File: src/rtl/game_pkg.sv
// Shared encodings for the fighting game: player actions, winner codes and
// the round sequencer state machine.
package game_pkg;

  typedef enum logic [2:0] {
    ACT_KICK   = 3'b000,
    ACT_PUNCH  = 3'b001,
    ACT_AWAIT  = 3'b010,
    ACT_JUMP   = 3'b011,
    ACT_LEFT1  = 3'b100,
    ACT_LEFT2  = 3'b101,
    ACT_RIGHT1 = 3'b110,
    ACT_RIGHT2 = 3'b111
  } action_e;

  typedef enum logic [1:0] {
    WIN_NONE = 2'b00,
    WIN_P1   = 2'b01,
    WIN_P2   = 2'b10,
    WIN_DRAW = 2'b11
  } winner_e;

  typedef enum logic [2:0] {
    ST_COLLECT = 3'd0,
    ST_FIRE    = 3'd1,
    ST_SETTLE  = 3'd2,
    ST_CHECK   = 3'd3,
    ST_OVER    = 3'd4
  } state_e;

  function automatic logic [7:0] sat_inc8(input logic [7:0] v);
    return (v == 8'hFF) ? v : v + 8'd1;
  endfunction

endpackage

File: src/rtl/button_debounce.sv
// Two-flop synchronizer, stability counter and one-cycle rising-edge pulse
// for a raw push button.
module button_debounce #(
  parameter int DEBOUNCE_CYCLES = 500000
) (
  input  logic clk,
  input  logic reset,
  input  logic btn,
  output logic pulse
);

  localparam int CNT_W = $clog2(DEBOUNCE_CYCLES + 1);

  logic [1:0]       sync_q, sync_d;
  logic             db_q, db_d;
  logic [CNT_W-1:0] cnt_q, cnt_d;
  logic             pulse_q, pulse_d;

  // The debounced level only follows the synchronized input after it has
  // disagreed for DEBOUNCE_CYCLES consecutive cycles.
  always_comb begin
    sync_d  = {sync_q[0], btn};
    db_d    = db_q;
    cnt_d   = '0;
    if (sync_q[1] != db_q) begin
      if (cnt_q == CNT_W'(DEBOUNCE_CYCLES - 1)) begin
        db_d  = sync_q[1];
        cnt_d = '0;
      end else begin
        cnt_d = cnt_q + CNT_W'(1);
      end
    end else begin
      cnt_d = '0;
    end
    pulse_d = db_d & ~db_q;
  end

  always_ff @(posedge clk or negedge reset) begin
    if (!reset) begin
      sync_q  <= 2'b00;
      db_q    <= 1'b0;
      cnt_q   <= '0;
      pulse_q <= 1'b0;
    end else begin
      sync_q  <= sync_d;
      db_q    <= db_d;
      cnt_q   <= cnt_d;
      pulse_q <= pulse_d;
    end
  end

  assign pulse = pulse_q;

endmodule

File: src/rtl/round_controller.sv
// Round sequencer: collects both players' committed actions, strobes them into
// the player blocks and decides game over. Optional collect timeout: ROUND_TIMEOUT_EN.
module round_controller
  import game_pkg::*;
#(
  parameter int DEBOUNCE_CYCLES = 500000,
  parameter int ENABLE_CYCLES   = 2,
  parameter int SETTLE_CYCLES   = 2,
  parameter int TIMEOUT_CYCLES  = 250000000
) (
  input  logic       clk,
  input  logic       reset,
  input  logic       commit1,
  input  logic       commit2,
  input  logic [2:0] sw1,
  input  logic [2:0] sw2,
  input  logic [1:0] health1,
  input  logic [1:0] health2,
  output logic [2:0] action1,
  output logic [2:0] action2,
  output logic       actionEnable,
  output logic       ready1,
  output logic       ready2,
  output logic       isGameOver,
  output logic [1:0] winner,
  output logic [7:0] round_count
);

  localparam int PH_MAX = (ENABLE_CYCLES > SETTLE_CYCLES) ? ENABLE_CYCLES : SETTLE_CYCLES;
  localparam int PH_W   = $clog2(PH_MAX + 1);

  state_e          state_q, state_d;
  logic [PH_W-1:0] phase_q, phase_d;
  logic [2:0]      action1_q, action1_d, action2_q, action2_d;
  logic            ready1_q, ready1_d, ready2_q, ready2_d;
  logic            en_q, en_d, over_q, over_d;
  logic [1:0]      winner_q, winner_d;
  logic [7:0]      round_q, round_d;
  logic            pulse1_s, pulse2_s, timeout_s;

  button_debounce #(.DEBOUNCE_CYCLES(DEBOUNCE_CYCLES)) u_db1 (
    .clk(clk), .reset(reset), .btn(commit1), .pulse(pulse1_s)
  );
  button_debounce #(.DEBOUNCE_CYCLES(DEBOUNCE_CYCLES)) u_db2 (
    .clk(clk), .reset(reset), .btn(commit2), .pulse(pulse2_s)
  );

`ifdef ROUND_TIMEOUT_EN
  logic [27:0] tmo_q, tmo_d;

  // Counts COLLECT cycles; any other state parks it at zero for the next round.
  always_comb begin
    if (state_q == ST_COLLECT) begin
      tmo_d = tmo_q + 28'd1;
    end else begin
      tmo_d = 28'd0;
    end
  end

  always_ff @(posedge clk or negedge reset) begin
    if (!reset) begin
      tmo_q <= 28'd0;
    end else begin
      tmo_q <= tmo_d;
    end
  end

  assign timeout_s = (state_q == ST_COLLECT) && (tmo_q == 28'(TIMEOUT_CYCLES - 1));
`else
  // No timeout: COLLECT waits for both players indefinitely.
  assign timeout_s = (TIMEOUT_CYCLES < 0);
`endif

  always_comb begin
    state_d   = state_q;
    phase_d   = phase_q;
    action1_d = action1_q;
    action2_d = action2_q;
    ready1_d  = ready1_q;
    ready2_d  = ready2_q;
    winner_d  = winner_q;
    round_d   = round_q;
    case (state_q)
      ST_COLLECT: begin
        // A real commit wins over a timeout-forced await in the same cycle.
        if (!ready1_q && pulse1_s) begin
          action1_d = sw1;
          ready1_d  = 1'b1;
        end else if (!ready1_q && timeout_s) begin
          action1_d = ACT_AWAIT;
          ready1_d  = 1'b1;
        end else begin
          action1_d = action1_q;
        end
        if (!ready2_q && pulse2_s) begin
          action2_d = sw2;
          ready2_d  = 1'b1;
        end else if (!ready2_q && timeout_s) begin
          action2_d = ACT_AWAIT;
          ready2_d  = 1'b1;
        end else begin
          action2_d = action2_q;
        end
        if (ready1_q && ready2_q) begin
          state_d = ST_FIRE;
          phase_d = '0;
        end else begin
          state_d = ST_COLLECT;
        end
      end
      ST_FIRE: begin
        if (phase_q == PH_W'(ENABLE_CYCLES - 1)) begin
          state_d = ST_SETTLE;
          phase_d = '0;
        end else begin
          phase_d = phase_q + PH_W'(1);
        end
      end
      ST_SETTLE: begin
        if (phase_q == PH_W'(SETTLE_CYCLES - 1)) begin
          state_d = ST_CHECK;
          phase_d = '0;
        end else begin
          phase_d = phase_q + PH_W'(1);
        end
      end
      ST_CHECK: begin
        if ((health1 == 2'b00) || (health2 == 2'b00)) begin
          state_d  = ST_OVER;
          winner_d = {health1 == 2'b00, health2 == 2'b00};
        end else begin
          state_d  = ST_COLLECT;
          round_d  = sat_inc8(round_q);
          ready1_d = 1'b0;
          ready2_d = 1'b0;
        end
      end
      ST_OVER: begin
        state_d = ST_OVER;
      end
      default: begin
        state_d = ST_COLLECT;
      end
    endcase
    en_d   = (state_d == ST_FIRE);
    over_d = (state_d == ST_OVER);
  end

  always_ff @(posedge clk or negedge reset) begin
    if (!reset) begin
      state_q   <= ST_COLLECT;
      phase_q   <= '0;
      action1_q <= ACT_AWAIT;
      action2_q <= ACT_AWAIT;
      ready1_q  <= 1'b0;
      ready2_q  <= 1'b0;
      en_q      <= 1'b0;
      over_q    <= 1'b0;
      winner_q  <= WIN_NONE;
      round_q   <= 8'd0;
    end else begin
      state_q   <= state_d;
      phase_q   <= phase_d;
      action1_q <= action1_d;
      action2_q <= action2_d;
      ready1_q  <= ready1_d;
      ready2_q  <= ready2_d;
      en_q      <= en_d;
      over_q    <= over_d;
      winner_q  <= winner_d;
      round_q   <= round_d;
    end
  end

  assign action1      = action1_q;
  assign action2      = action2_q;
  assign actionEnable = en_q;
  assign ready1       = ready1_q;
  assign ready2       = ready2_q;
  assign isGameOver   = over_q;
  assign winner       = winner_q;
  assign round_count  = round_q;

endmodule

File: config.mk
export PLATFORM = asap7
export DESIGN_NAME = round_controller
export DESIGN_NICKNAME = d
export VERILOG_FILES = /design/src/rtl/game_pkg.sv /design/src/rtl/button_debounce.sv /design/src/rtl/round_controller.sv
export SDC_FILE = /design/constraint.sdc
export NUM_CORES = 1
export LEC_CHECK = 0
export ABC_AREA = 1
export BUFFER_PORTS_ARGS = -buffer_cell BUFx3_ASAP7_75t_R
export CORE_MARGIN = 1.5
export CORE_UTILIZATION = 61
export CORNER = TC
export DETAILED_ROUTE_END_ITERATION = 16
export PLACE_DENSITY_LB_ADDON = 0.12
export SYNTH_ARGS = -nofsm -noshare
export SYNTH_HDL_FRONTEND = slang
export SYNTH_SLANG_ARGS = --single-unit
File: constraint.sdc
# times in ps, capacitances in fF
create_clock -name clk -period 281 [get_ports clk]
set_input_delay 56.2 -clock clk [delete_from_list [all_inputs] [get_ports clk]]
set_output_delay 56.2 -clock clk [all_outputs]
set_load 1 [all_outputs]
## Word-level counts from Yosys, hierarchy flattened

Index checks and enable logic that the tools add are counted.

- Register bits after elaboration: 71

- Eq/ne operators: 16
- Add/subtract/negate cells: 4
- Mux-type cells: 23
- Bitwise gates (word level): 6
- Reduce and logical (&&, ||, !) cells: 19

Operators with widths:

| cell | number |
|---|---|
| two-way mux 19 bit | 4 |
| adder 19 x 1 -> 19 bit, second input constant | 2 |
| equality test 19 bit, second input constant | 2 |
| two-way mux 3 bit | 5 |
| case mux 3 bit (5 select lines) | 1 |
| AND reduction 3 bit | 3 |
| adder 8 x 1 -> 8 bit, second input constant | 1 |
| equality test 8 bit, second input constant | 1 |
| two-way mux 1 bit | 8 |
| inequality test 2 bit, second input constant | 4 |
| AND reduction 2 bit | 4 |
| equality test 3 x 1 -> 1 bit, second input constant | 2 |
| equality test 3 x 2 -> 1 bit, second input constant | 2 |
| equality test 3 bit, second input constant | 2 |
| zero test 2 bit | 2 |
| two-way mux 2 bit | 2 |
| inverter 1 bit | 4 |
| case mux 1 bit (2 select lines) | 2 |
| case mux 2 bit (2 select lines) | 1 |
| nonzero test 2 bit | 2 |
| logical AND 1 bit | 3 |
| zero test 3 bit | 1 |
| adder 2 x 1 -> 2 bit, second input constant | 1 |
| AND 1 bit | 2 |
| other kinds (5) | 7 |

## Longest topological paths before layout

Gate-level depths: netlist of run 1.

- Depth after elaboration: 5
- Mapped depth: 9

## By module

Synthesis of run 1 repeated with hierarchy kept, for this count alone.

- Cells, all modules: 425
- Area, all modules: 60.361 um^2

Modules (own cells, without submodules):

| module | cells each | instances | area each (um^2) |
|---|---|---|---|
| button_debounce | 140 | 2 | 20.179 |
| round_controller | 145 | 1 | 20.004 |

## Least setup slack after synthesis of run 1

OpenSTA, ideal clock, no wires.

- Path type: flip-flop to flip-flop
- Start: reg state_q[0]
- End: reg round_q[0] (netlist: round_count[0])
- Arrival time: 217.8 ps
- Data required time: 262.1 ps
- Library setup time: 18.9 ps
- Path slack: 44.3 ps
- Cell stages (with the launch flop): 7
- Cells stage by stage: DFFASRHQNx1 > INVx2 > NAND3x1 > NOR2x2 > INVx2 > AOI21x1 > XOR2x2

- Longest elaborated chain between the ends: 2

RTL lines:

| what | RTL line | text |
|---|---|---|
| start: declaration | round_controller.sv:32 | `state_e state_q, state_d;` |
| start signal: assignment | round_controller.sv:162 | `state_q <= state_d;` |
| equality test 3 x 2 -> 1 bit | round_controller.sv:83 | `case (state_q)` |
| AND reduction 3 bit (no source line) | n/a |  |
| end signal: assignment | round_controller.sv:171 | `round_q <= round_d;` |
| end: declaration | round_controller.sv:38 | `logic [7:0] round_q, round_d;` |

No other way between the ends.
A chain may end at the register's enable or synchronous reset.

## Worst setup path after layout of run 1

- Start: reg round_q[7] (netlist: round_count[7])
- End: out round_count[7]

RTL lines:

| what | RTL line | text |
|---|---|---|
| end: declaration | round_controller.sv:26 | `output logic [7:0] round_count` |

No word-level cell between the ends.

==> flow_summary.ini, run 1 <==
[status]
status = finished, final reports clean

[yosys]
yosysWarningCount = 1
synth-compound-area-share = 0.0947
synthesis.area_um2 = 59.7
synth_area_leaders = DFFASRHQNx1 44%, NOR2x1 9.1%, NAND2x1 7.9%
synth_cells = 433
synth_top_area_share = 0.444
synth_fa_ha_area_frac = 0
ys_types = 28
synth-simple-area-share = 0.359
synth_comb_area_leader = simple AND/OR/NAND/NOR gates
synth_xor_area_frac = 0.0322
synth_top_area_cell = DFFASRHQNx1
ys_seq_elements = 70
syn_avg_cell_area_um2 = 0.138
ys_seq_area_frac = 0.444

[sta]
tns_ps = 0
hold_ws_ps = 5.40
slew_headroom = 0.677
period_share = 0.953
fmax_ghz = 3.74
timing.final.max_slew_violations = 0
fin_crit_ps = 268
worstMarginPinSlew_ps = 103
fin_skew_ps = 7.24
rsz0062_at_grt = false
hold_viol = 0
setup_violations = 0
fin_ws_ps = 13.3

[hold_path]
hold_path.startpoint = sw2[2]
hold_end = action2[2]
hp-class = primary input to flip-flop
holdPathStages = 2

[power]
power_frac_comb = 0.090
power.switching_w = 0.000133
pwr-share-seq = 0.454
clkPwrFrac = 0.456
p_per_area_mw_per_mm2 = 5610
internal_power_w = 0.000256
p_sw_frac = 0.342
power_leakage_nw = 49.3
p_total_w = 0.000390
peakVddDrop_mv = 2.64

[flow_run]
cap_violations = 0

[global_routing]
grt.total_usage = 0.0731
grt_max_degree = 39
grt_pass1_vias = 3485
grt_pass1_wl_mm = 1.62
grt-ovfl-total = 0

[detailed_routing]
wl_per_cell_um = 1.51
drt-initial-drc-count = 76
viasPerCell = 5.99
drc_errors = 0
drt_wl_total_um = 947
ant_nets = 0
dr.pass1.iters = 3
route.vias.total = 3761

[floorplanning]
row_count = 36
start_util = 0.625
die_area_um2 = 166
core_um2 = 95.5
die_y_um = 12.9
io_pins = 34
die_w_um = 12.9

[place]
dpl.hpwl_um = 749
io_buffers = 33
pre_cts_ws_ps = 23.9
gp_congestion = 0.520

[clock_network]
path_clk_slew_ps = 39
cts-root-buf = BUFx2
cts_resized = 0
cts_num_sinks = 70
clk_latency_ps = 64
h-tree-depth = 3
clockBufferDepth = 2
cts_buffers = 9
cts_tree = built

[critical_path]
crit_slowest_cell = DFFASRHQNx1
end_kind = output pin
ff2ff_path_depth = 6
arrival_ps = 211
cpPeakStageDelay_ps = 71
r2r-end = u_db1.cnt_q[13]
path_delay_family = buffers and inverters
path_class = flip-flop to output pin
worst_ep_required_time_ps = 225
crit_buf_inv = 2
crit_path_start_kind = flip-flop
crit_chain = INVx1 > BUFx3
critPathMaxFanout = 7
regToRegStartpoint = u_db1.cnt_q[12]
ff2ff_setup_slack_ps = 14

[finish]
drive_above_1_share = 0.252
final_cell_mix = 70 x DFFASRHQNx1, 70 x TIEHIx1, 62 x NOR2x1
nNetsFinal = 565
fillerInstances = 517
num_antenna_cells = 0
area_growth_pct = 16.4
-- Yosys cell counts (all sizes together) --
library cell   n
AOI21         17
NOR3           5
OAI21         10
DFFASRHQN     70
NAND2         63
XOR2           9
NAND3         10
AO21          24
OR4            1
OR2            2
TIEHI          1
BUF            6
AND3          29
OA21           4
AND4           2
OR3            4
AND2          21
XNOR2          3
INV           75
NOR2          77
-- cell type report --
type	instances	area, um^2	share of cell area
multi-input cells	281	29.0	0.417
flip-flops and latches	70	26.5	0.382
repair buffers	44	3.86	0.0556
inverters	75	3.48	0.0501
tie cells	70	3.06	0.0440
well taps	72	2.10	0.0302
clock buffers	12	1.14	0.0164
clock inverters	4	0.335	0.00482
-- state kept, by name, summed over array words and instances, names as in the netlist --
signal	count
action2	3
u_db1.sync_q	2
isGameOver	1
u_db2.db_q	1
ready2	1
u_db1.db_q	1
state_q	2
u_db2.pulse	1
actionEnable	1
ready1	1
u_db2.sync_q	2
action1	3
winner	2
phase_q	2
u_db2.cnt_q	19
round_count	8
u_db1.cnt_q	19
u_db1.pulse	1
-- repair_timing --
action	4_1_cts	5_1_grt
setup endpoints to repair	0	0
hold endpoints to repair	11	4
hold buffers	3	4
setup buffers	0	0
-- kinds of logic after synthesis --
logic type,count (synthesis)
and+or+nand+nor,214
buffers and inverters,81
DFF,70
AOI/OAI and AO/OA,55
xor gates and xnor gates,12
other,1
-- routing by layer --
metal | vias up | GRT usage | routed length [um]
M7 | - | 0 | 0
M6 | 0 | 0 | 0
M5 | 2 | 0.0197 | 21
M4 | 25 | 0.0134 | 79
M3 | 179 | 0.148 | 471
M2 | 2061 | 0.176 | 375
M1 | 1494 | - | -
-- power by group through the flow --
stage          registers [W]  logic [W]  clock network (W)
3_5_place_dp        0.000183  0.0000330                  0
5_1_grt             0.000177  0.0000375           0.000189
6_report            0.000177  0.0000349           0.000178
3_3_place_gp        0.000183  0.0000327                  0
2_1_floorplan       0.000183  0.0000190                  0
4_1_cts             0.000177  0.0000338           0.000180
-- stage by stage --
step,utilization,instances,area [um^2]
3_5_place_dp,0.707,605,67.5
6_report,0.728,628,69.5
2_1_floorplan,-,502,62.7
4_1_cts,0.725,624,69.2
3_3_place_gp,0.707,605,67.5
5_1_grt,0.728,628,69.5
-- worst max-delay path by stage --
stage | startpoint | to | slack [ps] | cells after the start
2_1_floorplan | state_q[0] | round_count[0] | 44 | 6
6_report | round_count[7] | round_count[7] | 13 | 2
4_1_cts | round_count[7] | round_count[7] | 12 | 2
5_1_grt | round_count[7] | round_count[7] | 3 | 2
3_5_place_dp | u_db1.cnt_q[0] | u_db1.cnt_q[13] | 24 | 5
3_3_place_gp | u_db1.cnt_q[12] | u_db1.cnt_q[17] | 31 | 6
Note: power is estimated with default switching activity, not from simulation.
==> inputs of run 2 (changes only) <==
--- a/config.mk
+++ b/config.mk
@@ -8,7 +8,7 @@
 export ABC_AREA = 1
 export BUFFER_PORTS_ARGS = -buffer_cell BUFx3_ASAP7_75t_R
 export CORE_MARGIN = 1.5
-export CORE_UTILIZATION = 61
+export CORE_UTILIZATION = 65
 export CORNER = TC
 export DETAILED_ROUTE_END_ITERATION = 16
 export PLACE_DENSITY_LB_ADDON = 0.12
==> constraint.sdc (replaced) <==
# times in ps, capacitances in fF
create_clock -name clk -period 331 [get_ports clk]
set_input_delay 66.2 -clock clk [delete_from_list [all_inputs] [get_ports clk]]
set_output_delay 66.2 -clock clk [all_outputs]
set_load 1 [all_outputs]
==> flow_summary.ini, run 2 (synthesis results as in run 1) <==
[detailed_routing]
wl_m2_um = 362
wl_m4_um = 86
wl_per_cell_um = 1.48
drc_errors = 0
m3_length_um = 455
drt-initial-drc-count = 85
drt_wl_total_um = 919
dr.pass1.iters = 2
viasPerCell = 6.04
ant_nets = 0
route.vias.total = 3736
routed.top_layer = M5

[global_routing]
grt-ovfl-total = 0
grt_max_degree = 43
grt.total_usage = 0.0739
grt_pass1_vias = 3511
grt_pass1_wl_mm = 1.60

[clock_network]
cts_tree = built
postCtsSetupBuffers = 0
clockBufferDepth = 2
cts_buffers = 9
h-tree-depth = 3
cts_num_sinks = 70
ctsHoldBuffers = 2
path_clk_slew_ps = 40
cts-root-buf = BUFx2
clk_latency_ps = 65
cts_resized = 0

[sta]
fin_ws_ps = 52.5
timing.final.max_slew_violations = 0
hold_ws_ps = 13.1
period_share = 0.841
fin_skew_ps = 7.62
setup_violations = 0
fmax_ghz = 3.59
worstMarginPinSlew_ps = 96.9
tns_ps = 0
hold_viol = 0
rsz0062_at_grt = false
slew_headroom = 0.697
fin_crit_ps = 278

[finish]
area_growth_pct = 15.4
final_cell_mix = 70 x DFFASRHQNx1, 70 x TIEHIx1, 62 x NOR2x1
num_antenna_cells = 0
nNetsFinal = 558
drive_above_1_share = 0.242

[hold_path]
hp-class = primary input to flip-flop

[place]
io_buffers = 33
gp_congestion = 0.521
pre_cts_ws_ps = 72.9
dpl.hpwl_um = 744

[floorplanning]
start_util = 0.661
io_pins = 34
die_area_um2 = 158
core_um2 = 90.3
row_count = 35
die_w_um = 12.6
die_y_um = 12.6

[critical_path]
crit_path_start_kind = flip-flop
critPathMaxFanout = 7
worst_ep_required_time_ps = 265
cpPeakStageDelay_ps = 71
end_kind = output pin
crit_chain = INVx1 > BUFx3
crit_slowest_cell = DFFASRHQNx1
path_class = flip-flop to output pin
arrival_ps = 212

[power]
power_leakage_nw = 48.6
p_per_area_mw_per_mm2 = 4840
peakVddDrop_mv = 2.00
p_total_w = 0.000334

[flow_run]
cap_violations = 0

[status]
status = finished, final reports clean
## run 2: cell count changes in the layout (fill, tap and decap cells not counted), sizes merged
| cell | before | now |
|---|---|---|
| BUF | 56 | 49 |
## run 2: worst paths after layout
| kind | startpoint | endpoint | slack (ps) | cells past startpoint |
|---|---|---|---|---|
| hold reg to reg | u_db1.sync_q[0] | u_db1.sync_q[1] | 39 | 1 |
| min in group asynchronous | reset | winner[0] | 17 | 2 |
| max in group asynchronous | reset | u_db2.cnt_q[4] | 222 | 3 |
| setup / recovery | round_count[7] | round_count[7] | 53 | 2 |
| hold / removal | commit2 | u_db2.sync_q[0] | 13 | 2 |
| setup reg to reg | u_db1.cnt_q[10] | u_db1.cnt_q[13] | 67 | 6 |
## run 2: cell type report
cell class / count / area [um^2]
tap: 70 / 2.04
tie: 70 / 3.06
clock inverter: 4 / 0.335
multi-input combinational: 281 / 29.0
inverter: 75 / 3.48
sequential: 70 / 26.5
timing repair buffer: 37 / 3.25
clock buffer: 12 / 1.21
fill: 467 / 21.4
## run 2: power breakdown
part	internal, W	switching [W]
combinational	0.00000884	0.0000190
clock	0.0000657	0.0000899
sequential	0.000146	0.00000376
total	0.000221	0.000113
## run 2: per-layer routing
| layer | up-vias | global-route usage |
|---|---|---|
| M7 | - | 0 |
| M6 | 0 | 0 |
| M5 | 0 | 0.0200 |
| M4 | 17 | 0.0174 |
| M3 | 206 | 0.146 |
| M2 | 2033 | 0.179 |
| M1 | 1480 | - |
## run 2: critical path, delay by kind of cell (launching register included)
family | cells | cell delay, ps
buffers and inverters | 2 | 75
flip-flops | 1 | 71
## run 2: per-stage QoR
step	cells	instance area, um^2	util
after floorplan	502	62.7	-
final	619	68.9	0.763
after global placement	600	67.2	0.744
after CTS	618	68.8	0.762
after detailed placement	600	67.2	0.744
after global routing	619	68.9	0.763
==> inputs of run 3 (changes only) <==
--- a/config.mk
+++ b/config.mk
@@ -8,7 +8,7 @@
 export ABC_AREA = 1
 export BUFFER_PORTS_ARGS = -buffer_cell BUFx3_ASAP7_75t_R
 export CORE_MARGIN = 1.5
-export CORE_UTILIZATION = 65
+export CORE_UTILIZATION = 55
 export CORNER = TC
 export DETAILED_ROUTE_END_ITERATION = 16
 export PLACE_DENSITY_LB_ADDON = 0.12
==> constraint.sdc (replaced) <==
# times in ps, capacitances in fF
create_clock -name clk -period 240 [get_ports clk]
set_input_delay 48 -clock clk [delete_from_list [all_inputs] [get_ports clk]]
set_output_delay 48 -clock clk [all_outputs]
set_load 1 [all_outputs]
==> flow_summary.ini, run 3 (synthesis results as in run 1) <==
[status]
status = complete, but fails checks
violations = setup timing

[critical_path]
crit_path_start_kind = flip-flop
end_kind = flip-flop
arrival_ps = 293
critPathMaxFanout = 4
worst_ep_required_time_ps = 287
path_class = flip-flop to flip-flop

[detailed_routing]
wl_per_cell_um = 1.51
dr.pass1.iters = 3
drt-initial-drc-count = 84
ant_nets = 0
drt_wl_total_mm = 1.06
drc_errors = 0
route.vias.total = 4020
viasPerCell = 5.73

[finish]
final_util = 0.727
final_cell_mix = 93 x BUFx3, 70 x DFFASRHQNx1, 70 x TIEHIx1
layout_commonest_cell = BUFx3
fillerInstances = 543
num_antenna_cells = 0
area_growth_pct = 29.5
drive_above_1_share = 0.364
nNetsFinal = 635
fin_cells = 702

[power]
power_leakage_nw = 64.3
peakVddDrop_mv = 4.09
p_per_area_mw_per_mm2 = 5900

[flow_run]
cap_violations = 0

[floorplanning]
die_y_um = 13.4
start_util = 0.561
die_area_um2 = 180
die_w_um = 13.4
core_um2 = 106
io_pins = 34
row_count = 38

[global_routing]
grt-ovfl-total = 0
grt.total_usage = 0.0750
grt_max_degree = 35
grt_pass1_wl_mm = 1.77
grt_pass1_vias = 3852

[clock_network]
cts_tree = built
path_clk_slew_ps = 39
clockBufferDepth = 2
cts_num_sinks = 70
h-tree-depth = 3
cts_buffers = 9
cts-root-buf = BUFx2
clk_latency_ps = 65

[sta]
timing.final.max_slew_violations = 0
fmax_ghz = 4.07
period_share = 1.02
worstMarginPinSlew_ps = 82.5
fin_ws_ps = -5.94
rsz0062_at_grt = true
hold_viol = 0
slew_headroom = 0.742
fin_skew_ps = 6.64
fin_crit_ps = 246
setup_violations = 7

[place]
gp_congestion = 0.548
io_buffers = 33
dpl.hpwl_um = 796
place_inst = 646

[hold_path]
hp-class = primary input to flip-flop
-- run 3: final timing paths --
check | cells past startpoint | slack, ps | endpoint | from
worst max-delay path | 7 | -6 | u_db1.cnt_q[17] | u_db1.cnt_q[7]
worst min-delay path | 3 | 8 | u_db2.sync_q[0] | commit2
worst max register to register | 7 | -6 | u_db1.cnt_q[17] | u_db1.cnt_q[7]
worst min register to register | 1 | 45 | u_db1.sync_q[1] | u_db1.sync_q[0]
max in group asynchronous | 5 | 150 | u_db2.cnt_q[2] | reset
min in group asynchronous | 4 | 15 | action2[1] | reset
-- run 3: repair_timing --
item	4_1_cts	5_1_grt
setup endpoints to repair	21	30
hold buffers	14	0
hold endpoints to repair	28	0
resized for setup	4	17
pin swaps	18	28
setup buffers	15	11
-- run 3: worst max-delay path, cell delays in order, from the launching register on --
cell and delay (ps):
DFFASRHQNx1 81, BUFx3 28, BUFx3 17, NOR2x1 13, AND3x1 33, NAND2x1 13, OAI21x1 13, AND3x2 28
-- run 3: power breakdown --
part / switching (W) / internal [W]
combinational: 0.0000308 / 0.0000190
sequential: 0.00000340 / 0.000202
clock: 0.000133 / 0.0000679
-- run 3: per-stage QoR --
stage	total power [W]	TNS, ps	setup WS (ps)	hold slack, ps	cell area, um^2
after global routing	0.000474	-145	-13.8	1.42	77.3
after floorplan	0.000237	0	3.34	21.3	62.7
after global placement	0.000256	0	0.839	47.0	71.1
after detailed placement	0.000257	-8.14	-2.77	47.7	71.1
after CTS	0.000460	-24.3	-5.97	5.75	75.3
final	0.000456	-23.0	-5.94	8.41	77.3
-- run 3: cell type report --
| type | instances | area, um^2 | area share |
|---|---|---|---|
| Tie cell | 70 | 3.06 | 0.0396 |
| Tap cell | 76 | 2.22 | 0.0287 |
| Sequential cell | 70 | 26.5 | 0.343 |
| Multi-Input combinational cell | 281 | 30.2 | 0.391 |
| Clock inverter | 6 | 0.729 | 0.00943 |
| Timing Repair Buffer | 114 | 10.2 | 0.132 |
| Clock buffer | 10 | 0.860 | 0.0111 |
| Inverter | 75 | 3.53 | 0.0456 |
-- run 3: per-layer routing --
metal / wire length [um] / track usage / vias to the layer above / part of all wire
M3: 532 / 0.150 / 178 / 0.50
M5: 25 / 0.0219 / 0 / 0.024
M2: 421 / 0.180 / 2192 / 0.40
M4: 77 / 0.0141 / 18 / 0.073
M1: - / - / 1632 / -
M7: 0 / 0 / - / 0
M6: 0 / 0 / 0 / 0
